The PDK used here is IHP SG13G2 with a modified .lib file: the timing, capacitance and power values were changed, while the .lef, .gds and wire RC files are unchanged. All results below are for the modified .lib, and differ from what the original PDK gives.

<file path="src/rtl/bubble_sort_ctrl.sv">
//==============================================================================
// Module   : bubble_sort_ctrl
// Brief    : In-place ascending bubble sort of a single-port RAM, early exit.
// Revision : 1.0
//==============================================================================
`default_nettype none

module bubble_sort_ctrl #(
    parameter int DATA_WIDTH = 8,
    parameter int ADDR_WIDTH = 4,
    parameter int N          = 8,
    parameter int CNT_WIDTH  = 16
) (
    input  logic                  clk,
    input  logic                  rst_n,
    input  logic                  start,
    output logic                  ram_we,
    output logic [ADDR_WIDTH-1:0] ram_addr,
    output logic [DATA_WIDTH-1:0] ram_din,
    input  logic [DATA_WIDTH-1:0] ram_dout,
    output logic                  busy,
    output logic                  done,
    output logic [CNT_WIDTH-1:0]  swap_count
);

    // One spare bit so j+1 never aliases when N fills the whole address space
    localparam int IW = ADDR_WIDTH + 1;

    localparam logic [IW-1:0] c_N       = IW'(N);
    localparam logic [IW-1:0] c_LAST    = c_N - IW'(1);
    localparam logic          c_TRIVIAL = (N < 2);

    localparam logic [2:0] c_IDLE  = 3'd0;
    localparam logic [2:0] c_RD_A  = 3'd1;
    localparam logic [2:0] c_RD_B  = 3'd2;
    localparam logic [2:0] c_CMP   = 3'd3;
    localparam logic [2:0] c_WR_HI = 3'd4;
    localparam logic [2:0] c_WR_LO = 3'd5;
    localparam logic [2:0] c_NEXT  = 3'd6;
    localparam logic [2:0] c_DONE  = 3'd7;

    logic [2:0]            state_q, state_d;
    logic [IW-1:0]         i_q, i_d;
    logic [IW-1:0]         j_q, j_d;
    logic [DATA_WIDTH-1:0] a_q, a_d;
    logic [DATA_WIDTH-1:0] b_q, b_d;
    logic                  swapped_q, swapped_d;
    logic [CNT_WIDTH-1:0]  swap_count_q, swap_count_d;

    logic [IW-1:0]         w_j1;
    logic [ADDR_WIDTH-1:0] w_addr_j;
    logic [ADDR_WIDTH-1:0] w_addr_j1;

    assign w_j1      = j_q + IW'(1);
    assign w_addr_j  = j_q[ADDR_WIDTH-1:0];
    assign w_addr_j1 = w_j1[ADDR_WIDTH-1:0];

    always_comb begin
        state_d      = state_q;
        i_d          = i_q;
        j_d          = j_q;
        a_d          = a_q;
        b_d          = b_q;
        swapped_d    = swapped_q;
        swap_count_d = swap_count_q;
        case (state_q)
            c_IDLE: begin
                if (start) begin
                    swap_count_d = '0;
                    i_d          = '0;
                    j_d          = '0;
                    swapped_d    = 1'b0;
                    state_d      = c_TRIVIAL ? c_DONE : c_RD_A;
                end
            end
            c_RD_A: begin
                a_d     = ram_dout;
                state_d = c_RD_B;
            end
            c_RD_B: begin
                b_d     = ram_dout;
                state_d = c_CMP;
            end
            c_CMP: begin
                if (a_q > b_q) begin
                    swap_count_d = swap_count_q + CNT_WIDTH'(1);
                    swapped_d    = 1'b1;
                    state_d      = c_WR_HI;
                end else begin
                    state_d = c_NEXT;
                end
            end
            c_WR_HI: state_d = c_WR_LO;
            c_WR_LO: state_d = c_NEXT;
            c_NEXT: begin
                if (w_j1 < (c_LAST - i_q)) begin
                    j_d     = w_j1;
                    state_d = c_RD_A;
                end else if (!swapped_q || ((i_q + IW'(1)) == c_LAST)) begin
                    state_d = c_DONE;
                end else begin
                    i_d       = i_q + IW'(1);
                    j_d       = '0;
                    swapped_d = 1'b0;
                    state_d   = c_RD_A;
                end
            end
            c_DONE:  state_d = c_IDLE;
            default: state_d = c_IDLE;
        endcase
    end

    always_ff @(posedge clk or negedge rst_n) begin
        if (!rst_n) begin
            state_q      <= c_IDLE;
            i_q          <= '0;
            j_q          <= '0;
            a_q          <= '0;
            b_q          <= '0;
            swapped_q    <= 1'b0;
            swap_count_q <= '0;
        end else begin
            state_q      <= state_d;
            i_q          <= i_d;
            j_q          <= j_d;
            a_q          <= a_d;
            b_q          <= b_d;
            swapped_q    <= swapped_d;
            swap_count_q <= swap_count_d;
        end
    end

    // RAM controls decode from registered state only, so reset kills ram_we at once
    always_comb begin
        ram_we   = 1'b0;
        ram_addr = '0;
        ram_din  = '0;
        case (state_q)
            c_RD_A:  ram_addr = w_addr_j;
            c_RD_B:  ram_addr = w_addr_j1;
            c_CMP:   ram_addr = w_addr_j1;
            c_WR_HI: begin
                ram_addr = w_addr_j1;
                ram_din  = a_q;
                ram_we   = 1'b1;
            end
            c_WR_LO: begin
                ram_addr = w_addr_j;
                ram_din  = b_q;
                ram_we   = 1'b1;
            end
            c_NEXT:  ram_addr = w_addr_j;
            default: ram_addr = '0;
        endcase
    end

    assign busy       = (state_q != c_IDLE) && (state_q != c_DONE);
    assign done       = (state_q == c_DONE);
    assign swap_count = swap_count_q;

endmodule

`default_nettype wire

</file>
<file path="config.mk">
export PLATFORM = ihp-sg13g2
export DESIGN_NAME = bubble_sort_ctrl
export DESIGN_NICKNAME = d
export VERILOG_FILES = /design/src/rtl/bubble_sort_ctrl.sv
export SDC_FILE = /design/constraint.sdc
export NUM_CORES = 1
export LEC_CHECK = 0
export BUFFER_PORTS_ARGS = -buffer_cell sg13g2_buf_4
export CAP_MARGIN = 25
export CORE_MARGIN = 30
export CORE_UTILIZATION = 40
export DETAILED_ROUTE_END_ITERATION = 10
export LIB_FILES = /design/modified/sg13g2_stdcell_typ_1p20V_25C.lib
export PLACE_DENSITY_LB_ADDON = 0.12
export SYNTH_ARGS = -nofsm -noshare
export SYNTH_HDL_FRONTEND = slang
export SYNTH_SLANG_ARGS = --single-unit
</file>
<file path="constraint.sdc">
create_clock -name clk -period 2.3 [get_ports clk]
set_input_delay 0.46 -clock clk [delete_from_list [all_inputs] [get_ports clk]]
set_output_delay 0.46 -clock clk [all_outputs]
set_load 0.005 [all_outputs]
</file>
<file path="ihp-sg13g2_excerpts/config.mk">
# From ihp-sg13g2/config.mk (excerpt)
# The design's config.mk overrides what is set with ?=.
export DONT_USE_CELLS += \
sg13g2_lgcp_1 \
sg13g2_sighold \
sg13g2_slgcp_1 \
sg13g2_dfrbp_2
export IO_PLACER_V ?= Metal2
export IO_PLACER_H ?= Metal3
export MIN_ROUTING_LAYER    ?= Metal2
export MAX_ROUTING_LAYER    ?= Metal5
</file>
<file path="ihp-sg13g2_excerpts/tech.lef">
# From ihp-sg13g2/lef/sg13g2_tech.lef (excerpt)
LAYER Metal1
  TYPE ROUTING ;
  DIRECTION HORIZONTAL ;
  PITCH 0.42 ;
  WIDTH 0.16 ;
END Metal1
LAYER Metal2
  TYPE ROUTING ;
  DIRECTION VERTICAL ;
  PITCH 0.48 ;
  WIDTH 0.20 ;
END Metal2
LAYER Metal3
  TYPE ROUTING ;
  DIRECTION HORIZONTAL ;
  PITCH 0.42 ;
  WIDTH 0.20 ;
END Metal3
LAYER Metal4
  TYPE ROUTING ;
  DIRECTION VERTICAL ;
  PITCH 0.48 ;
  WIDTH 0.20 ;
END Metal4
LAYER Metal5
  TYPE ROUTING ;
  DIRECTION HORIZONTAL ;
  PITCH 0.42 ;
  WIDTH 0.20 ;
END Metal5
# From ihp-sg13g2/lef/sg13g2_stdcell.lef (excerpt)
SITE CoreSite
  CLASS CORE ;
  SIZE 0.48 BY 3.78 ;
END CoreSite
</file>
<file path="ihp-sg13g2_excerpts/setRC.tcl">
# From ihp-sg13g2/setRC.tcl (excerpt)
# Resistance in kohm and capacitance in pF, per um of wire. Final timing uses extracted values instead.
set_layer_rc -layer Metal2 -resistance 2.53519E-03 -capacitance 1.69121E-04
set_layer_rc -layer Metal3 -resistance 1.54329E-03 -capacitance 1.82832E-04
set_layer_rc -layer Metal4 -resistance 6.31424E-04 -capacitance 1.66454E-04
set_layer_rc -layer Metal5 -resistance 6.84051E-04 -capacitance 8.57431E-05
set_wire_rc -signal -resistance 2.07259E-03 -capacitance 1.73072E-04
set_wire_rc -clock -resistance 2.48603E-03 -capacitance 1.44812E-04
</file>
<file path="ihp-sg13g2_excerpts/modified/cells.lib">
/* modified .lib: these are not the original PDK's values */
/* Excerpt of the modified library that the flow read. It holds, for a selection of cell families,
   the type with the most total area after synthesis of run 1. Some cells of the worst setup path
   after synthesis of run 1 are included. Delay tables are given for some arcs of that path, cut to
   the rows and columns near its slews and loads. Of an arc's conditions, only those that set its
   delay on the path are kept. The other tables are samples, cut to their first index points. Other
   cells, attributes and tables are omitted. */
/* /design/modified/sg13g2_stdcell_typ_1p20V_25C.lib (modified) */
library (sg13g2_stdcell_typ_1p20V_25C) {
  delay_model : table_lookup;
  capacitive_load_unit (1,pf);
  leakage_power_unit : "1pW";
  time_unit : "1ns";
  voltage_unit : "1V";
  nom_voltage : 1.2;
  power_lut_template (POWER_7x7ds1) {
    variable_1 : input_transition_time;
    variable_2 : total_output_net_capacitance;
  }
  lu_table_template (TIMING_DELAY_7x7ds1) {
    variable_1 : input_net_transition;
    variable_2 : total_output_net_capacitance;
  }
  power_lut_template (passive_POWER_7x1ds1) {
    variable_1 : input_transition_time;
  }
  cell (sg13g2_a21oi_1) {
    area : 9.072;
    cell_leakage_power : 117.911;
    pin (Y) {
      direction : "output";
      function : "!((A1*A2)+B1)";
    }
    pin (A1) {
      direction : "input";
      capacitance : 0.00286322;
      rise_capacitance : 0.00283662;
      fall_capacitance : 0.00288982;
    }
    pin (A2) {
      direction : "input";
      capacitance : 0.00289702;
      rise_capacitance : 0.00294103;
      fall_capacitance : 0.002853;
    }
    pin (B1) {
      direction : "input";
      capacitance : 0.00273438;
      rise_capacitance : 0.00280136;
      fall_capacitance : 0.0026674;
    }
  }
  cell (sg13g2_a221oi_1) {
    area : 14.5152;
    pin (Y) {
      direction : "output";
      function : "!((A1*A2)+(B1*B2)+C1)";
      timing () {
        related_pin : "B1";
        timing_sense : negative_unate;
        timing_type : combinational;
        when : "(A1 * !A2 * B2 * !C1)";
        cell_rise (TIMING_DELAY_7x7ds1) {
          index_1 ("0.0186, 0.0966");
          index_2 ("0.001, 0.0234, 0.039");
          values ( \
            "0.102116, 0.316968, 0.464152", \
            "0.130652, 0.348767, 0.496589" \
          );
        }
      }
    }
    pin (A1) {
      direction : "input";
      capacitance : 0.00281822;
      rise_capacitance : 0.00279419;
      fall_capacitance : 0.00284226;
    }
    pin (A2) {
      direction : "input";
      capacitance : 0.00285235;
      rise_capacitance : 0.00289822;
      fall_capacitance : 0.00280648;
    }
    pin (B1) {
      direction : "input";
      capacitance : 0.0027783;
      rise_capacitance : 0.0027704;
      fall_capacitance : 0.00278621;
    }
    pin (B2) {
      direction : "input";
      capacitance : 0.00286956;
      rise_capacitance : 0.00293099;
      fall_capacitance : 0.00280814;
    }
    pin (C1) {
      direction : "input";
      capacitance : 0.0027131;
      rise_capacitance : 0.0027867;
      fall_capacitance : 0.00263951;
    }
  }
  cell (sg13g2_and2_1) {
    area : 9.072;
    cell_leakage_power : 162.38;
    pin (X) {
      direction : "output";
      function : "(A*B)";
      timing () {
        related_pin : "A";
        timing_sense : positive_unate;
        timing_type : combinational;
        cell_rise (TIMING_DELAY_7x7ds1) {
          index_1 ("0.0186, 0.0966, 0.174");
          index_2 ("0.001, 0.0234, 0.039");
          values ( \
            "0.0629826, 0.128328, 0.169846", \
            "0.0935628, 0.159833, 0.201278", \
            "0.11363, 0.180685, 0.222346" \
          );
        }
      }
    }
    pin (A) {
      direction : "input";
      capacitance : 0.00333075;
      rise_capacitance : 0.00333312;
      fall_capacitance : 0.00332837;
    }
    pin (B) {
      direction : "input";
      capacitance : 0.00332232;
      rise_capacitance : 0.00339224;
      fall_capacitance : 0.00325239;
    }
  }
  cell (sg13g2_buf_1) {
    area : 7.2576;
    cell_leakage_power : 121.349;
    pin (X) {
      direction : "output";
      function : "A";
    }
    pin (A) {
      direction : "input";
      capacitance : 0.00303294;
      rise_capacitance : 0.00307226;
      fall_capacitance : 0.00299363;
    }
  }
  cell (sg13g2_buf_2) {
    area : 9.072;
    pin (X) {
      direction : "output";
      function : "A";
      timing () {
        related_pin : "A";
        timing_sense : positive_unate;
        timing_type : combinational;
        cell_rise (TIMING_DELAY_7x7ds1) {
          index_1 ("0.0966, 0.174, 0.3294");
          index_2 ("0.001, 0.0468");
          values ( \
            "0.0813523, 0.143309", \
            "0.102428, 0.165673", \
            "0.132929, 0.199854" \
          );
        }
      }
    }
    pin (A) {
      direction : "input";
      capacitance : 0.00350981;
      rise_capacitance : 0.00356842;
      fall_capacitance : 0.0034512;
    }
  }
  cell (sg13g2_dfrbpq_1) {
    area : 48.9888;
    cell_leakage_power : 510.516;
    pin (Q) {
      direction : "output";
      function : "IQ";
      timing () {
        related_pin : "CLK";
        timing_sense : non_unate;
        timing_type : rising_edge;
        cell_rise (TIMING_DELAY_7x7ds1) {
          index_1 ("0.0186, 0.0966");
          index_2 ("0.0234, 0.039");
          values ( \
            "0.223772, 0.267521", \
            "0.262299, 0.306165" \
          );
        }
      }
    }
    pin (CLK) {
      direction : "input";
      capacitance : 0.00279738;
      rise_capacitance : 0.00299904;
      fall_capacitance : 0.0025621;
      internal_power () {
        rise_power (passive_POWER_7x1ds1) {
          index_1 ("0.0186, 0.0966");
          values ( \
            "0.0141399, 0.0136454" \
          );
        }
      }
    }
    pin (D) {
      direction : "input";
      capacitance : 0.00143382;
      rise_capacitance : 0.00142363;
      fall_capacitance : 0.00144402;
    }
    pin (RESET_B) {
      direction : "input";
      capacitance : 0.00513753;
      rise_capacitance : 0.00514756;
      fall_capacitance : 0.00512916;
    }
    ff (IQ,IQN) {
      clear : "RESET_B'";
      clocked_on : "CLK";
      next_state : "D";
    }
  }
  cell (sg13g2_inv_1) {
    area : 5.4432;
    cell_leakage_power : 77.4939;
    pin (Y) {
      direction : "output";
      function : "!(A)";
      timing () {
        related_pin : "A";
        timing_sense : negative_unate;
        timing_type : combinational;
        cell_rise (TIMING_DELAY_7x7ds1) {
          index_1 ("0.0186, 0.0966");
          index_2 ("0.001, 0.0234, 0.039");
          values ( \
            "0.0259115, 0.10697, 0.161453", \
            "0.0501901, 0.160498, 0.217151" \
          );
        }
      }
    }
    pin (A) {
      direction : "input";
      capacitance : 0.00352696;
      rise_capacitance : 0.00359062;
      fall_capacitance : 0.00346332;
    }
  }
  cell (sg13g2_mux2_1) {
    area : 18.144;
    cell_leakage_power : 241.412;
    pin (X) {
      direction : "output";
      function : "(!S*A0)+(S*A1)";
      timing () {
        related_pin : "S";
        timing_sense : negative_unate;
        timing_type : combinational;
        when : "(A0 * !A1)";
        cell_rise (TIMING_DELAY_7x7ds1) {
          index_1 ("0.0186, 0.0966, 0.174");
          index_2 ("0.001, 0.0234, 0.039");
          values ( \
            "0.115562, 0.184804, 0.228487", \
            "0.148863, 0.218209, 0.261906", \
            "0.169573, 0.238893, 0.282511" \
          );
        }
      }
      internal_power () {
        related_pin : "S";
        rise_power (POWER_7x7ds1) {
          index_1 ("0.0186, 0.0966");
          index_2 ("0.001, 0.0234, 0.039");
          values ( \
            "0.0084414, 0.00879535, 0.00882093", \
            "0.00835645, 0.00869246, 0.00874677" \
          );
        }
      }
    }
    pin (A0) {
      direction : "input";
      capacitance : 0.00305861;
      rise_capacitance : 0.00310531;
      fall_capacitance : 0.00301189;
    }
    pin (A1) {
      direction : "input";
      capacitance : 0.00317307;
      rise_capacitance : 0.00321959;
      fall_capacitance : 0.00312655;
    }
    pin (S) {
      direction : "input";
      capacitance : 0.00555534;
      rise_capacitance : 0.00560625;
      fall_capacitance : 0.00550443;
    }
  }
  cell (sg13g2_nand2_1) {
    area : 7.2576;
    cell_leakage_power : 82.8705;
    pin (Y) {
      direction : "output";
      function : "!(A*B)";
    }
    pin (A) {
      direction : "input";
      capacitance : 0.00300137;
      rise_capacitance : 0.00304475;
      fall_capacitance : 0.00295799;
    }
    pin (B) {
      direction : "input";
      capacitance : 0.00309724;
      rise_capacitance : 0.00321987;
      fall_capacitance : 0.00297461;
    }
  }
  cell (sg13g2_nand4_1) {
    area : 10.8864;
    pin (Y) {
      direction : "output";
      function : "!(A*B*C*D)";
      timing () {
        related_pin : "C";
        timing_sense : negative_unate;
        timing_type : combinational;
        cell_fall (TIMING_DELAY_7x7ds1) {
          index_1 ("0.0186, 0.0966");
          index_2 ("0.001, 0.0234, 0.039");
          values ( \
            "0.0863168, 0.280254, 0.413787", \
            "0.114276, 0.312941, 0.446928" \
          );
        }
      }
    }
    pin (A) {
      direction : "input";
      capacitance : 0.00298587;
      rise_capacitance : 0.00301857;
      fall_capacitance : 0.00295316;
    }
    pin (B) {
      direction : "input";
      capacitance : 0.00313075;
      rise_capacitance : 0.00323126;
      fall_capacitance : 0.00303024;
    }
    pin (C) {
      direction : "input";
      capacitance : 0.00315023;
      rise_capacitance : 0.00326396;
      fall_capacitance : 0.00303651;
    }
    pin (D) {
      direction : "input";
      capacitance : 0.00311931;
      rise_capacitance : 0.00324612;
      fall_capacitance : 0.00299252;
    }
  }
  cell (sg13g2_nor2_1) {
    area : 7.2576;
    cell_leakage_power : 63.0219;
    pin (Y) {
      direction : "output";
      function : "!(A+B)";
      timing () {
        related_pin : "B";
        timing_sense : negative_unate;
        timing_type : combinational;
        cell_fall (TIMING_DELAY_7x7ds1) {
          index_1 ("0.0966, 0.174");
          index_2 ("0.001, 0.0234, 0.039");
          values ( \
            "0.0509719, 0.141342, 0.185485", \
            "0.0643614, 0.181905, 0.233862" \
          );
        }
      }
      internal_power () {
        related_pin : "B";
        rise_power (POWER_7x7ds1) {
          index_1 ("0.0186, 0.0966, 0.174");
          index_2 ("0.001, 0.0234, 0.039");
          values ( \
            "0.00242614, 0.00287993, 0.00288265", \
            "0.00233554, 0.00260482, 0.0026434", \
            "0.0025029, 0.0025808, 0.00260147" \
          );
        }
      }
    }
    pin (A) {
      direction : "input";
      capacitance : 0.00319271;
      rise_capacitance : 0.00316279;
      fall_capacitance : 0.00322264;
    }
    pin (B) {
      direction : "input";
      capacitance : 0.00306501;
      rise_capacitance : 0.00314241;
      fall_capacitance : 0.00298761;
    }
  }
  cell (sg13g2_o21ai_1) {
    area : 9.072;
    cell_leakage_power : 117.775;
    pin (Y) {
      direction : "output";
      function : "!((A1+A2)*B1)";
      timing () {
        related_pin : "A1";
        timing_sense : negative_unate;
        timing_type : combinational;
        cell_rise (TIMING_DELAY_7x7ds1) {
          index_1 ("0.0186, 0.0966, 0.174");
          index_2 ("0.001, 0.0234");
          values ( \
            "0.106946, 0.357803", \
            "0.152557, 0.409651", \
            "0.182214, 0.454024" \
          );
        }
      }
    }
    pin (A1) {
      direction : "input";
      capacitance : 0.00421444;
      rise_capacitance : 0.00433023;
      fall_capacitance : 0.00409865;
    }
    pin (A2) {
      direction : "input";
      capacitance : 0.00417575;
      rise_capacitance : 0.00440942;
      fall_capacitance : 0.00394207;
    }
    pin (B1) {
      direction : "input";
      capacitance : 0.00401204;
      rise_capacitance : 0.00412453;
      fall_capacitance : 0.00389955;
    }
  }
  cell (sg13g2_or4_1) {
    area : 14.5152;
    cell_leakage_power : 162.583;
    pin (X) {
      direction : "output";
      function : "(A+B+C+D)";
      timing () {
        related_pin : "A";
        timing_sense : positive_unate;
        timing_type : combinational;
        cell_fall (TIMING_DELAY_7x7ds1) {
          index_1 ("0.0186, 0.0966, 0.174");
          index_2 ("0.001, 0.0234, 0.039");
          values ( \
            "0.193778, 0.284224, 0.326929", \
            "0.22101, 0.311434, 0.354888", \
            "0.240655, 0.33173, 0.374817" \
          );
        }
      }
    }
    pin (A) {
      direction : "input";
      capacitance : 0.00295015;
      rise_capacitance : 0.00296516;
      fall_capacitance : 0.00293514;
    }
    pin (B) {
      direction : "input";
      capacitance : 0.00284675;
      rise_capacitance : 0.00288676;
      fall_capacitance : 0.00280675;
    }
    pin (C) {
      direction : "input";
      capacitance : 0.0028094;
      rise_capacitance : 0.00286752;
      fall_capacitance : 0.0027513;
    }
    pin (D) {
      direction : "input";
      capacitance : 0.00271581;
      rise_capacitance : 0.00283469;
      fall_capacitance : 0.00259693;
    }
  }
  cell (sg13g2_xor2_1) {
    area : 14.5152;
    cell_leakage_power : 133.068;
    pin (X) {
      direction : "output";
      function : "(A^B)";
      timing () {
        related_pin : "A";
        timing_sense : non_unate;
        timing_type : combinational;
        cell_rise (TIMING_DELAY_7x7ds1) {
          index_1 ("0.0186, 0.0966, 0.174");
          index_2 ("0.001, 0.0234");
          values ( \
            "0.0792804, 0.2574", \
            "0.117908, 0.302085", \
            "0.141548, 0.339701" \
          );
        }
      }
    }
    pin (A) {
      direction : "input";
      capacitance : 0.00608999;
      rise_capacitance : 0.00616247;
      fall_capacitance : 0.00601749;
    }
    pin (B) {
      direction : "input";
      capacitance : 0.00544375;
      rise_capacitance : 0.00552978;
      fall_capacitance : 0.00535772;
    }
  }
}
</file>
Results with the modified .lib:
Yosys cells after proc, flatten, opt, wreduce, memory -nomap -nowiden
Cells that the tools add are included.
{"block": "totals", "register_bits": 46, "latchBits": 0, "mem_bits_rw": 0, "mem_bits_ro": 0, "in_bits": 11, "word_cells": 65, "memories": 0}
{"block": "op_classes", "n_addsub": 4, "mul": 0, "div_mod_pow": 0, "n_lt_le_gt_ge": 2, "n_eq_ne": 14, "shifts": 0, "muxes": 23, "n_bitwise": 0, "n_reduce_logical": 15}
{"operator": "2-to-1 mux 16 bit", "n": 2}
{"operator": "case mux 16 bit (2 select lines)", "n": 1}
{"operator": "2-to-1 mux 5 bit", "n": 5}
{"operator": "case mux 3 bit (8 select lines)", "n": 1}
{"operator": "case mux 5 bit (2 select lines)", "n": 2}
{"operator": "adder 16 x 1 -> 16 bit, second input constant", "n": 1}
{"operator": "case mux 8 bit (2 select lines)", "n": 1}
{"operator": "== test 3 bit, second input constant", "n": 4}
{"operator": "adder 5 x 1 -> 5 bit, second input constant", "n": 2}
{"operator": "2-to-1 mux 3 bit", "n": 3}
{"operator": "greater-than comparator 8 bit", "n": 1}
{"operator": "!= test 2 bit, second input constant", "n": 4}
{"operator": "case mux 4 bit (2 select lines)", "n": 1}
{"operator": "== test 3 x 2 -> 1 bit, second input constant", "n": 2}
{"operator": "!= test 3 bit, second input constant", "n": 2}
{"operator": "AND reduction 3 bit", "n": 2}
{"operator": "nonzero test 3 bit", "n": 2}
{"operator": "OR reduction 3 bit", "n": 2}
{"operator": "== test 5 x 3 -> 1 bit, second input constant", "n": 1}
{"operator": "less-than comparator 5 bit", "n": 1}
{"operator": "2-to-1 mux 1 bit", "n": 5}
{"operator": "AND reduction 5 bit", "n": 1}
{"operator": "subtractor 3 x 5 -> 5 bit, first input constant", "n": 1}
{"operator": "AND reduction 4 bit", "n": 1}
{"operator": "9 further kinds", "n": 10}

Depth between registers and ports, before layout
Gate-level depths: netlist of run 1.
{"block": "depth", "ltp_word": 6, "depth_mapped": 9, "ltp_nobuf": 7}

Worst setup path before layout of run 1
Ideal clock, no wire load.
{"block": "synth_timing", "kind": "register -> register", "startpoint": "register j_q[2]", "endpoint": "register i_q[2]", "arrival_time_ns": 1.561, "t_required_ns": 2.181, "setup_slack_ns": 0.620, "stages_incl_launch_ff": 10, "path_buffers": 2, "cell_sequence": "dfrbpq_1 -> nor2_1 -> a221oi_1 -> buf_2 -> nor4_1 -> or4_1 -> a221oi_1 -> buf_2 -> nand4_1 -> mux2_1"}
{"block": "synth_via", "elab_chain_len": 4}
{"element": "from (decl)", "line_no": "44", "source": "logic [IW-1:0] j_q, j_d;"}
{"element": "from (signal assigned)", "line_no": "125", "source": "j_q <= j_d;"}
{"element": "adder 5 x 1 -> 5 bit", "line_no": "54", "source": "assign w_j1 = j_q + IW'(1);"}
{"element": "less-than comparator 5 bit", "line_no": "96", "source": "if (w_j1 < (c_LAST - i_q)) begin"}
{"element": "!= test 2 bit (no source line)"}
{"element": "AND reduction 4 bit (no source line)"}
{"element": "to (signal assigned)", "line_no": "124", "source": "i_q <= i_d;"}
{"element": "to (decl)", "line_no": "43", "source": "logic [IW-1:0] i_q, i_d;"}
Every way passes these cells.
A chain may end at the register's enable or synchronous reset.

Worst setup path after layout of run 1
{"block": "layout_timing", "startpoint": "register state_q[1]", "endpoint": "output port ram_addr[1]"}
{"block": "layout_via", "elab_chain_len": 3, "word_cells_on_any_way": 9, "cone_classes": "eq/ne (6); mux (1); reduce/logical (2)"}
{"element": "from (decl)", "line_no": "42", "source": "logic [2:0] state_q, state_d;"}
{"element": "from (signal assigned)", "line_no": "115", "source": "state_q <= c_IDLE;"}
{"element": "from (signal assigned)", "line_no": "123", "source": "state_q <= state_d;"}
{"element": "== test 3 bit (tied with other cells)", "line_no": "138", "source": "case (state_q)"}
{"element": "OR reduction 3 bit (no source line)"}
{"element": "case mux 4 bit (2 select lines) *", "line_no": "138"}
{"element": "to (decl)", "line_no": "18", "source": "output logic [ADDR_WIDTH-1:0] ram_addr,"}
Mark *: on every way between the ends. The rest lies on a longest branch, timed or not.

Cells and area after synthesis of run 1, for the excerpt's cell types
{"lib_cell": "dfrbpq_1", "n": 46, "area_um2": 2253.5}
{"lib_cell": "mux2_1", "n": 33, "area_um2": 598.8}
{"lib_cell": "nor2_1", "n": 38, "area_um2": 275.8}
{"lib_cell": "nand2_1", "n": 34, "area_um2": 246.8}
{"lib_cell": "a21oi_1", "n": 25, "area_um2": 226.8}
{"lib_cell": "o21ai_1", "n": 18, "area_um2": 163.3}
{"lib_cell": "inv_1", "n": 25, "area_um2": 136.1}
{"lib_cell": "and2_1", "n": 12, "area_um2": 108.9}
{"lib_cell": "buf_1", "n": 13, "area_um2": 94.3}
{"lib_cell": "or4_1", "n": 4, "area_um2": 58.1}
{"lib_cell": "nand4_1", "n": 5, "area_um2": 54.4}
{"lib_cell": "a221oi_1", "n": 2, "area_um2": 29.0}
{"lib_cell": "xor2_1", "n": 2, "area_um2": 29.0}
{"lib_cell": "buf_2", "n": 2, "area_um2": 18.1}
{"lib_cell": "other types (14)", "n": 86, "area_um2": 908.7}
{"lib_cell": "total", "n": 345, "area_um2": 5201.6}

Worst setup path after synthesis of run 1, arc by arc
Ideal clock, no wire load.
{"block": "synth_launch", "kind": "register -> register", "launch_clk_at_ns": 0.0000}
{"lib_cell": "dfrbpq_1", "pins": "CLK to Q", "edge_in_out": "rise to rise", "input_slew_ns": 0.0000, "fanout": 9, "output_load_pF": 0.0307, "arc_delay_ns": 0.2350}
{"lib_cell": "nor2_1", "pins": "B to Y", "edge_in_out": "rise to fall", "input_slew_ns": 0.1336, "fanout": 2, "output_load_pF": 0.0088, "arc_delay_ns": 0.0935}
{"lib_cell": "a221oi_1", "pins": "B1 to Y", "edge_in_out": "fall to rise", "input_slew_ns": 0.0655, "fanout": 1, "output_load_pF": 0.0036, "arc_delay_ns": 0.1442}
{"lib_cell": "buf_2", "pins": "A to X", "edge_in_out": "rise to rise", "input_slew_ns": 0.1243, "fanout": 7, "output_load_pF": 0.0208, "arc_delay_ns": 0.1159}
{"lib_cell": "nor4_1", "pins": "C to Y", "edge_in_out": "rise to fall", "input_slew_ns": 0.0494, "fanout": 1, "output_load_pF": 0.0029, "arc_delay_ns": 0.0543}
{"lib_cell": "or4_1", "pins": "A to X", "edge_in_out": "fall to fall", "input_slew_ns": 0.0718, "fanout": 1, "output_load_pF": 0.0028, "arc_delay_ns": 0.2197}
{"lib_cell": "a221oi_1", "pins": "A2 to Y", "edge_in_out": "fall to rise", "input_slew_ns": 0.0432, "fanout": 4, "output_load_pF": 0.0120, "arc_delay_ns": 0.2421}
{"lib_cell": "buf_2", "pins": "A to X", "edge_in_out": "rise to rise", "input_slew_ns": 0.2322, "fanout": 10, "output_load_pF": 0.0304, "arc_delay_ns": 0.1554}
{"lib_cell": "nand4_1", "pins": "C to Y", "edge_in_out": "rise to fall", "input_slew_ns": 0.0674, "fanout": 1, "output_load_pF": 0.0055, "arc_delay_ns": 0.1434}
{"lib_cell": "mux2_1", "pins": "S to X", "edge_in_out": "fall to rise", "input_slew_ns": 0.1238, "fanout": 1, "output_load_pF": 0.0014, "arc_delay_ns": 0.1575}
{"block": "synth_capture", "arrival_time_ns": 1.5608, "t_required_ns": 2.1805, "setup_slack_ns": 0.6198}

Results with the modified .lib:
==> results of run 1 <==
worst register-to-register path: stages, from the launching register on:
cell	delay (ns)
dfrbpq_1	0.26
nand3_1	0.12
a221oi_1	0.34
nor4_1	0.14
or4_1	0.23
a221oi_1	0.20
buf_1	0.17
buf_1	0.12
a21o_1	0.16
o21ai_1	0.12
flip-flops by register name (all words and copies together) (netlist names):
register	flops
b_q	8
i_q	5
swap_count	16
state_q	3
a_q	8
swapped_q	1
j_q	5
routing by layer:
metal / GRT usage (%) / vias up / part of all wire [%]
Metal1: - / 1380 / -
Metal2: 11.32 / 1081 / 53
Metal3: 7.663 / 25 / 46
Metal4: 0 / 0 / 1.1
Metal5: 0 / - / 0
layout make-up:
class	instances	area (µm²)
Sequential cell	46	2253
Inverter	25	136.1
Timing Repair Buffer	74	834.6
Clock buffer	11	145.2
Multi-Input combinational cell	259	2700
Fill cell	787	6831
metrics by stage:
stage                     setup slack, ns  cell area (µm²)  hold WS (ns)
after floorplan                    0.6198             5202        0.3110
after global placement             0.4112             5924        0.3303
after detailed placement           0.3538             5924        0.3339
after CTS                          0.2260             6069        0.3454
after global routing              0.03361             6069        0.3650
final                              0.2691             6069        0.3407
synth_stat cells, types with 2 or more instances:
master,instances,area share [%]
a21o_1,10,2.4
a21oi_1,25,4.4
a221oi_1,2,0.56
a22oi_1,7,1.5
and2_1,12,2.1
and4_1,5,1.4
buf_1,13,1.8
buf_2,2,0.35
dfrbpq_1,46,43
inv_1,25,2.6
mux2_1,33,12
nand2_1,34,4.7
nand2b_1,11,1.9
nand3_1,23,4.0
nand3b_1,3,0.73
nand4_1,5,1.0
nor2_1,38,5.3
nor2b_1,2,0.35
nor3_1,11,1.9
nor4_1,8,1.7
o21ai_1,18,3.1
or3_1,2,0.49
or4_1,4,1.1
xor2_1,2,0.56
cell families after synthesis:
logic type | Yosys count
compound gates | 62
xor+xnor | 3
mux | 33
buf+inv | 40
simple gates | 161
flops | 46
worst min-delay path by stage:
stage / start / end / slack [ns] / depth (start not counted)
after global routing: b_q[6] / b_q[6] / 0.36 / 1
after CTS: a_q[5] / a_q[5] / 0.35 / 1
after global placement: a_q[5] / a_q[5] / 0.33 / 1
after detailed placement: a_q[5] / a_q[5] / 0.33 / 1
final: a_q[1] / a_q[1] / 0.34 / 1
after floorplan: b_q[0] / b_q[0] / 0.31 / 1
power groups by stage:
stage	Sequential [mW]	Combinational (mW)	Clock [mW]
after floorplan	1.90	0.738	0
after global placement	1.94	1.10	0
after detailed placement	1.94	1.11	0
after CTS	1.93	1.11	0.339
after global routing	1.95	1.23	0.368
final	1.93	1.10	0.330
placed cells by master, fill, tap and decap left out:
cell,instances
a21oi_1,25
nand2_1,34
and3_2,1
xor2_1,2
nand2b_1,11
o21ai_1,18
nor2_1,38
dfrbpq_1,46
nor3_1,11
or3_1,2
and3_1,1
nand3b_1,3
nor4_1,8
mux2_1,33
inv_1,25
nor3_2,1
a22oi_1,7
nand3_1,23
or4_1,4
a221oi_1,2
buf_4,50
and4_1,5
nand4_1,5
nor2b_1,2
xnor2_1,1
and2_1,12
buf_1,35
a21o_1,10
==> summary.md, run 1 <==
| Metric | Value |
|---|---|
| Data required, critical path | `1.84 ns` |
| Initial antenna violation count | `0` |
| Post-synthesis compound-gate area fraction | `11.96%` |
| Reg2reg start | `j_q[0]` |
| FMAX | `492.4 MHz` |
| TritonCTS clock tree | `built` |
| Status | `finished clean` |
| Pwr/cell area | `552.9 nW/µm²` |
| CTS buffer count | `9` |
| Combinational share of power | `32.8%` |
| Ports | `42` |
| Top FF cell, synth | `dfrbpq_1` |
| R2R depth | `9` |
| Metal4 routed WL | `110 µm` |
| Max-fanout violation count | `0` |
| CTS resizes | `0` |
| Vias per inst | `5.990` |
| GPL Wtd Cong | `0.4935` |
| Routed vias | `2,486` |
| # Taps | `0` |
| Global-route wire length before repair | `16,550 µm` |
| I/O Buffers | `41` |
| DRT iter0 DRCs | `98` |
| Finish-stage setup viols | `0` |
| Pin count of the biggest net entering global routing | `9` |
| Worst Setup EP | `ram_addr[1]` |
| Max-cap violations | `0` |
| Tmin final | `2.031 ns` |
| Antenna diode count | `0` |
| Reg2reg setup slack | `0.32 ns` |
| Clk network pwr share | `9.8%` |
| Post-synthesis mux area share | `11.51%` |
| CTS Hold Buffers Added | `0` |
| Fin. max-slew vios | `0` |
| Critical Path Fanout Max | `6` |
| Setup Skew | `0.005940 ns` |
| RSZ-0062 raised after global routing | `no` |
| Worst min path class | `reg2reg` |
| Final Routed Wirelength | `10,260 µm` |
| Sw frac | `28.42%` |
| XOR/XNOR Fraction of Synth Area | `0.8372%` |
| Starting Density | `40.32%` |
| Metal3 wire length | `4689 µm` |
| Seq pwr share | `57.4%` |
| Worst stage delay on the critical path | `0.35 ns` |
| Layout Cells excl Fill | `415` |
| Ordered list of cells on the worst path | `inv_1, nand2_1, o21ai_1, nand2_1, o21ai_1, buf_4` |
| Syn Inst Count | `345` |
| FP Rows | `30` |
| Crit end category | `output pin` |
| Total Power | `3.356 mW` |
| Post-synthesis register bit count | `46` |
| Hpwl dp | `8021 µm` |
| Simple-Gate Fraction of Synth Area | `27.59%` |
| Routed Antenna Nets | `0` |
| Pleak | `433.3 nW` |
| Vias in the first global route | `2,641` |
| WL Metal2 | `5459 µm` |
| Share of layout cells above drive strength 1 | `12.53%` |
| Skew-Pair Late Insertion Delay | `0.21 ns` |
| Final hold violation count | `0` |
| Synth warn | `1` |
| Root cell of the clock tree | `buf_4` |
| Total grt overflow | `0` |
| Cells after DPL | `404` |
| Slew headroom | `82.94%` |
| Maximum VDD drop | `0.006874 V` |
| Die area | `30,290 µm²` |
| Die X | `174.0 µm` |
| Critical Path Start Type | `flip-flop` |
| H-tree levels | `3` |
| Layout Nets | `426` |
| WL/cell | `24.72 µm` |
| Syn_nets | `356` |
| Avg Inst Size Synth | `15.08 µm²` |
| Largest family of logic cells by synthesized area | `simple AND/OR/NAND/NOR gates` |
| CP top delay family | `compound AO/OA/AOI/OAI gates` |
| RR Endpoint | `i_q[1]` |
| 1st-pass router iterations | `6` |
| # DRC | `0` |
| Clock transition at path regs | `0.04 ns` |
| Fin util | `47.05%` |
| DIE HEIGHT | `174.0 µm` |
| Count of cell types in the netlist | `28` |
| Final Cycle Share | `88.30%` |
| Clock Tree Buf Depth | `2` |
| Slowest CP cell | `o21ai_1` |
| Crit path launch | `state_q[1]` |
| CP Buf/Inv Count | `2` |
| Setup Buffers After CTS | `0` |
| Slew @ Worst Pin | `0.4278 ns` |
| Area Overhead vs Synth | `16.67%` |
| Gr usage total | `4.649%` |
| Synthesized area | `5202 µm²` |
| Internal power | `2.401 mW` |
| WS Path Type | `reg2out` |
| Switching power | `953.7 µW` |
| WP depth | `6` |
| Core area | `12,900 µm²` |
| Clock sink count | `46` |
| CP arrival | `1.57 ns` |
| Sequential area share after synthesis | `43.32%` |
| Setup TNS | `0 ns` |
(Power assumes the default switching activity.)
==> inputs of run 2 (changes only) <==
RECOVER_POWER = 25   (was default)
Results with the modified .lib:
==> summary.md, run 2 (same netlist as run 1, synthesis figures left out) <==
| Metric | Value |
|---|---|
| GPL Wtd Cong | `0.4935 (unchanged)` |
| Fin util | `46.99% (was 47.05%)` |
| Slew headroom | `82.94% (about the same)` |
| Metal2 usage | `11.32% (unchanged)` |
| Critical Path Start Type | `flip-flop (unchanged)` |
| Setup Buffers After CTS | `0 (unchanged)` |
| Clock transition at path regs | `0.04 ns (about the same)` |
| Max-fanout violation count | `0 (unchanged)` |
| Clock Tree Buf Depth | `2 (unchanged)` |
| H-tree levels | `3 (unchanged)` |
| WL/cell | `24.67 µm (was 24.72 µm)` |
| Fin. max-slew vios | `0 (unchanged)` |
| Crit end category | `output pin (unchanged)` |
| Initial antenna violation count | `0 (unchanged)` |
| Status | `finished clean (unchanged)` |
| FP Rows | `30 (unchanged)` |
| Most frequent cells in the layout | `buf_4 (49), dfrbpq_1 (46), nor2_1 (38) (was buf_4 (50), dfrbpq_1 (46), nor2_1 (38))` |
| CTS resizes | `0 (unchanged)` |
| Pleak | `433.5 nW (was 433.3 nW)` |
| Routed Antenna Nets | `0 (unchanged)` |
| Setup TNS | `0 ns (unchanged)` |
| Layout Nets | `426 (unchanged)` |
| Finish-stage setup viols | `0 (unchanged)` |
| TritonCTS clock tree | `built (unchanged)` |
| Vias per inst | `5.971 (was 5.990)` |
| Crit path launch | `state_q[1] (unchanged)` |
| Min-delay src | `a_q[1] (unchanged)` |
| Total grt overflow | `0 (unchanged)` |
| Max FFs per register | `16 (unchanged)` |
| Metal3 Resource Use GR | `7.663% (unchanged)` |
| Final Cycle Share | `87.55% (was 88.30%)` |
| Core area | `12,900 µm² (unchanged)` |
| # DRC | `0 (unchanged)` |
| Root cell of the clock tree | `buf_4 (unchanged)` |
| Final hold violation count | `0 (unchanged)` |
| # Taps | `0 (unchanged)` |
| RSZ-0062 raised after global routing | `no (unchanged)` |
| Starting Density | `40.32% (unchanged)` |
| Final Routed Wirelength | `10,240 µm (was 10,260 µm)` |
| Worst min path class | `reg2reg (unchanged)` |
| CTS buffer count | `9 (unchanged)` |
| Data required, critical path | `1.84 ns (about the same)` |
| DRT iter0 DRCs | `98 (unchanged)` |
| Commonest non-fill, non-tap cell in the layout | `buf_4 (unchanged)` |
| WS Path Type | `reg2out (unchanged)` |
| CTS Hold Buffers Added | `0 (unchanged)` |
| Slew @ Worst Pin | `0.4278 ns (about the same)` |
| Gr usage total | `4.649% (unchanged)` |
| Maximum VDD drop | `0.006831 V (was 0.006874 V)` |
| Skew-Pair Late Insertion Delay | `0.21 ns (about the same)` |
| Clock sink count | `46 (unchanged)` |
| Total Power | `3.351 mW (was 3.356 mW)` |
| Hpwl dp | `8021 µm (unchanged)` |
| Filler cells | `788 (was 787)` |
| Critical Path Fanout Max | `6 (unchanged)` |
| Global-route wire length before repair | `16,550 µm (unchanged)` |
| Ports | `42 (unchanged)` |
| Share of layout cells above drive strength 1 | `12.29% (was 12.53%)` |
| 1st-pass router iterations | `6 (unchanged)` |
| Setup Skew | `0.006261 ns (was 0.005940 ns)` |
| Max-cap violations | `0 (unchanged)` |
| Pwr/cell area | `552.8 nW/µm² (was 552.9 nW/µm²)` |
| Area Overhead vs Synth | `16.53% (was 16.67%)` |
| Metal4 Resource Use GR | `0% (unchanged)` |
| Layout Cells excl Fill | `415 (unchanged)` |
| Die area | `30,290 µm² (unchanged)` |
| Vias in the first global route | `2,641 (unchanged)` |
| Pin count of the biggest net entering global routing | `9 (unchanged)` |
| GRT Max-Usage Layer | `Metal2 (unchanged)` |
| Tmin final | `2.014 ns (was 2.031 ns)` |
| DIE HEIGHT | `174.0 µm (unchanged)` |
| Antenna diode count | `0 (unchanged)` |
| FMAX | `496.6 MHz (was 492.4 MHz)` |
| Cells after DPL | `404 (unchanged)` |
| CP arrival | `1.55 ns (was 1.57 ns)` |
| Die X | `174.0 µm (unchanged)` |
| Routed vias | `2,478 (was 2,486)` |
| Reg2reg start | `j_q[0] (unchanged)` |
| I/O Buffers | `41 (unchanged)` |
-- run 2: cell types whose count changed in the layout (fill, tap and decap cells not counted) --
cell | previous run | this run
buf_1 | 35 | 36
buf_4 | 50 | 49
-- run 2: worst paths after layout --
kind | cells past startpoint | slack, ns | endpoint
min in group asynchronous | 1 | 0.57 | swapped_q
hold reg to reg | 1 | 0.34 | a_q[1]
hold / removal | 1 | 0.34 | a_q[1]
setup / recovery | 6 | 0.29 | ram_addr[1]
setup reg to reg | 9 | 0.32 | i_q[1]
max in group asynchronous | 3 | 1.29 | state_q[1]
-- run 2: cell type report --
cell class	instances	area, µm²	share of cell area [%]
multi-input combinational	259	2700	44.54
timing repair buffer	74	827.4	13.65
inverter	25	136.1	2.245
sequential	46	2253	37.17
clock buffer	11	145.2	2.394
-- run 2: worst max-delay path: stages (launching register included) --
cell      delay (ns)
dfrbpq_1        0.21
inv_1           0.15
nand2_1         0.21
o21ai_1         0.34
nand2_1         0.12
o21ai_1         0.19
buf_4           0.13
-- run 2: metrics by stage --
stage | instance area [µm²] | hold slack, ns | setup slack, ns
6_report | 6062 | 0.3407 | 0.2865
5_1_grt | 6062 | 0.3650 | 0.03361
4_1_cts | 6069 | 0.3454 | 0.2260
3_5_place_dp | 5924 | 0.3339 | 0.3538
3_3_place_gp | 5924 | 0.3303 | 0.4112
2_1_floorplan | 5202 | 0.3110 | 0.6198
-- run 2: per-layer routing --
metal   vias to the layer above  routed length [µm]
Metal1                     1377                   -
Metal2                     1080                5422
Metal3                       21                4673
Metal4                        0                 142
Metal5                        -                   0
-- run 2: power by group --
part           internal (mW)  switching [mW]
clock                  0.142           0.185
combinational          0.475           0.623
sequential              1.78           0.142
total                   2.40           0.950
==> inputs of run 3 (changes only) <==
GPL_ROUTABILITY_DRIVEN = 0   (was default)
clock period = 1.9 ns   (was 2.3 ns; I/O delays follow)
Results with the modified .lib:
==> summary.md, run 3 (same netlist as run 1, synthesis figures left out) <==
| Metric | Value |
|---|---|
| Clock Tree Buf Depth | `2 (unchanged)` |
| WL/cell | `24.36 µm (was 24.67 µm)` |
| Pin count of the biggest net entering global routing | `9 (unchanged)` |
| H-tree levels | `3 (unchanged)` |
| Ordered list of cells on the worst path | `buf_1, and3_2, nand2b_1, nor4_1, or4_1, a221oi_1, buf_2, a21o_1, a21o_1 (was inv_1, nand2_1, o21ai_1, nand2_1, o21ai_1, buf_4)` |
| Die area | `30,290 µm² (unchanged)` |
| Metal4 Resource Use GR | `0% (unchanged)` |
| TritonCTS clock tree | `built (unchanged)` |
| Fin util | `47.57% (was 46.99%)` |
| Skew-Pair Late Insertion Delay | `0.21 ns (about the same)` |
| Ports | `42 (unchanged)` |
| Critical Path Fanout Max | `8 (was 6)` |
| Setup Skew | `0.007422 ns (was 0.006261 ns)` |
| Worst min path class | `reg2reg (unchanged)` |
| Vias in the first global route | `2,610 (was 2,641)` |
| Internal power | `2.929 mW (was 2.401 mW)` |
| Die X | `174.0 µm (unchanged)` |
| Final instance area | `6136 µm² (was 6062 µm²)` |
| Final hold violation count | `0 (unchanged)` |
| Core area | `12,900 µm² (unchanged)` |
| Antenna diode count | `0 (unchanged)` |
| Pwr/cell area | `665.7 nW/µm² (was 552.8 nW/µm²)` |
| Most frequent CP cell | `a21o_1` |
| Root cell of the clock tree | `buf_4 (unchanged)` |
| # Taps | `0 (unchanged)` |
| Metal3 wire length | `4622 µm (was 4673 µm)` |
| CP arrival | `1.86 ns (was 1.55 ns)` |
| Max-cap violations | `0 (unchanged)` |
| Final Cycle Share | `92.82%` |
| I/O Buffers | `41 (unchanged)` |
| Pleak | `429.4 nW (was 433.5 nW)` |
| Total Power | `4.085 mW (was 3.351 mW)` |
| WS Path Type | `reg2reg (was reg2out)` |
| Initial antenna violation count | `0 (unchanged)` |
| Routed vias | `2,550 (was 2,478)` |
| CP Buf/Inv Count | `2 (unchanged)` |
| Multi-input logic area | `2700 µm² (unchanged)` |
| Routed Antenna Nets | `0 (unchanged)` |
| Combinational share of power | `33.1% (was 32.8%)` |
| FP Rows | `30 (unchanged)` |
| FMAX | `567.0 MHz` |
| Data required, critical path | `1.99 ns (was 1.84 ns)` |
| Share of layout cells above drive strength 1 | `13.21% (was 12.29%)` |
| Most frequent cells in the layout | `buf_4 (49), dfrbpq_1 (46), buf_1 (40) (was buf_4 (49), dfrbpq_1 (46), nor2_1 (38))` |
| Max-fanout violation count | `0 (unchanged)` |
| Hpwl dp | `8148 µm (was 8021 µm)` |
| DRT iter0 DRCs | `124 (was 98)` |
| Slowest CP cell | `or4_1 (was o21ai_1)` |
| Starting Density | `40.32% (unchanged)` |
| Final Routed Wirelength | `10,330 µm (was 10,240 µm)` |
| Reg area | `2253 µm² (unchanged)` |
| Area Overhead vs Synth | `17.96% (was 16.53%)` |
| Tmin final | `1.764 ns` |
| Clock sink count | `46 (unchanged)` |
| Fin. max-slew vios | `0 (unchanged)` |
| Seq pwr share | `57.2% (was 57.5%)` |
| Max FFs per register | `16 (unchanged)` |
| WL Metal2 | `5666 µm (was 5422 µm)` |
| Critical Path Start Type | `flip-flop (unchanged)` |
| Metal4 routed WL | `40 µm (was 142 µm)` |
| Total grt overflow | `0 (unchanged)` |
| Metal3 Resource Use GR | `7.302% (was 7.663%)` |
| GRT Max-Usage Layer | `Metal2 (unchanged)` |
| Sw frac | `28.29% (was 28.35%)` |
| DP Area | `5968 µm² (was 5924 µm²)` |
| Worst hold slack | `0.3337 ns (was 0.3407 ns)` |
| 1st-pass router iterations | `4 (was 6)` |
| Reg2reg setup slack | `0.14 ns (was 0.32 ns)` |
| Clk network pwr share | `9.7% (was 9.8%)` |
| Layout Nets | `435 (was 426)` |
| Finish-stage setup viols | `0 (unchanged)` |
| Commonest non-fill, non-tap cell in the layout | `buf_4 (unchanged)` |
| Filler cells | `784 (was 788)` |
| Global-route wire length before repair | `16,690 µm (was 16,550 µm)` |
| Worst stage delay on the critical path | `0.23 ns (was 0.34 ns)` |
| CP top delay family | `simple AND/OR/NAND/NOR gates (was compound AO/OA/AOI/OAI gates)` |
| CTS buffer count | `9 (unchanged)` |
| Vias per inst | `6.014 (was 5.971)` |
| Slew @ Worst Pin | `0.4782 ns (was 0.4278 ns)` |
| Crit end category | `flip-flop (was output pin)` |
| Clock transition at path regs | `0.04 ns (about the same)` |
| # DRC | `0 (unchanged)` |
| Gr usage total | `4.623% (was 4.649%)` |
| Slew headroom | `80.93% (was 82.94%)` |
| DIE HEIGHT | `174.0 µm (unchanged)` |
| Switching power | `1.155 mW (was 949.9 µW)` |
| Status | `finished clean (unchanged)` |
| Maximum VDD drop | `0.006885 V (was 0.006831 V)` |
| Metal2 usage | `11.67% (was 11.32%)` |
[run 3: final cells by class]
type	count	share of cell area, %
Multi-Input combinational cell	259	44.00
Sequential cell	46	36.72
Inverter	25	2.218
Timing Repair Buffer	83	14.70
Clock buffer	11	2.365
[run 3: path summary, 6_finish.rpt]
check	startpoint	to	cells past startpoint
setup reg to reg	i_q[1]	j_q[3]	9
min in group asynchronous	rst_n	swap_count[7]	1
hold / removal	b_q[0]	b_q[0]	1
setup / recovery	i_q[1]	j_q[3]	9
hold reg to reg	b_q[0]	b_q[0]	1
max in group asynchronous	rst_n	j_q[3]	3
[run 3: stage by stage]
stage / cells / TNS, ns / worst slack [ns]
global route: 424 / -0.01325 / -0.01325
detailed placement: 410 / 0 / 0.08173
global placement: 410 / 0 / 0.08204
CTS: 421 / 0 / 0.007252
floorplan: 345 / 0 / 0.2198
finish: 424 / 0 / 0.1365
[run 3: worst register-to-register path, stage by stage, from the launching register on]
cell	delay, ns
dfrbpq_1	0.22
buf_1	0.10
and3_2	0.15
nand2b_1	0.16
nor4_1	0.11
or4_1	0.23
a221oi_1	0.20
buf_2	0.15
a21o_1	0.19
a21o_1	0.14
[run 3: repair_timing]
action	in CTS	in global routing
hold buffers	0	0
gates resized for setup	0	2
endpoints found under the setup margin	0	13
setup buffers	0	3
[run 3: layer usage]
metal | share of wire, % | up-vias
Metal4 | 0.39 | 0
Metal2 | 55 | 1136
Metal3 | 45 | 14
Metal5 | 0 | -
Metal1 | - | 1400
[run 3: power by group through the flow]
stage	Combinational (mW)	Clock, mW	Sequential, mW
detailed placement	1.35	0	2.36
global placement	1.34	0	2.36
finish	1.35	0.395	2.34
floorplan	0.893	0	2.30
global route	1.51	0.441	2.37
CTS	1.36	0.407	2.34
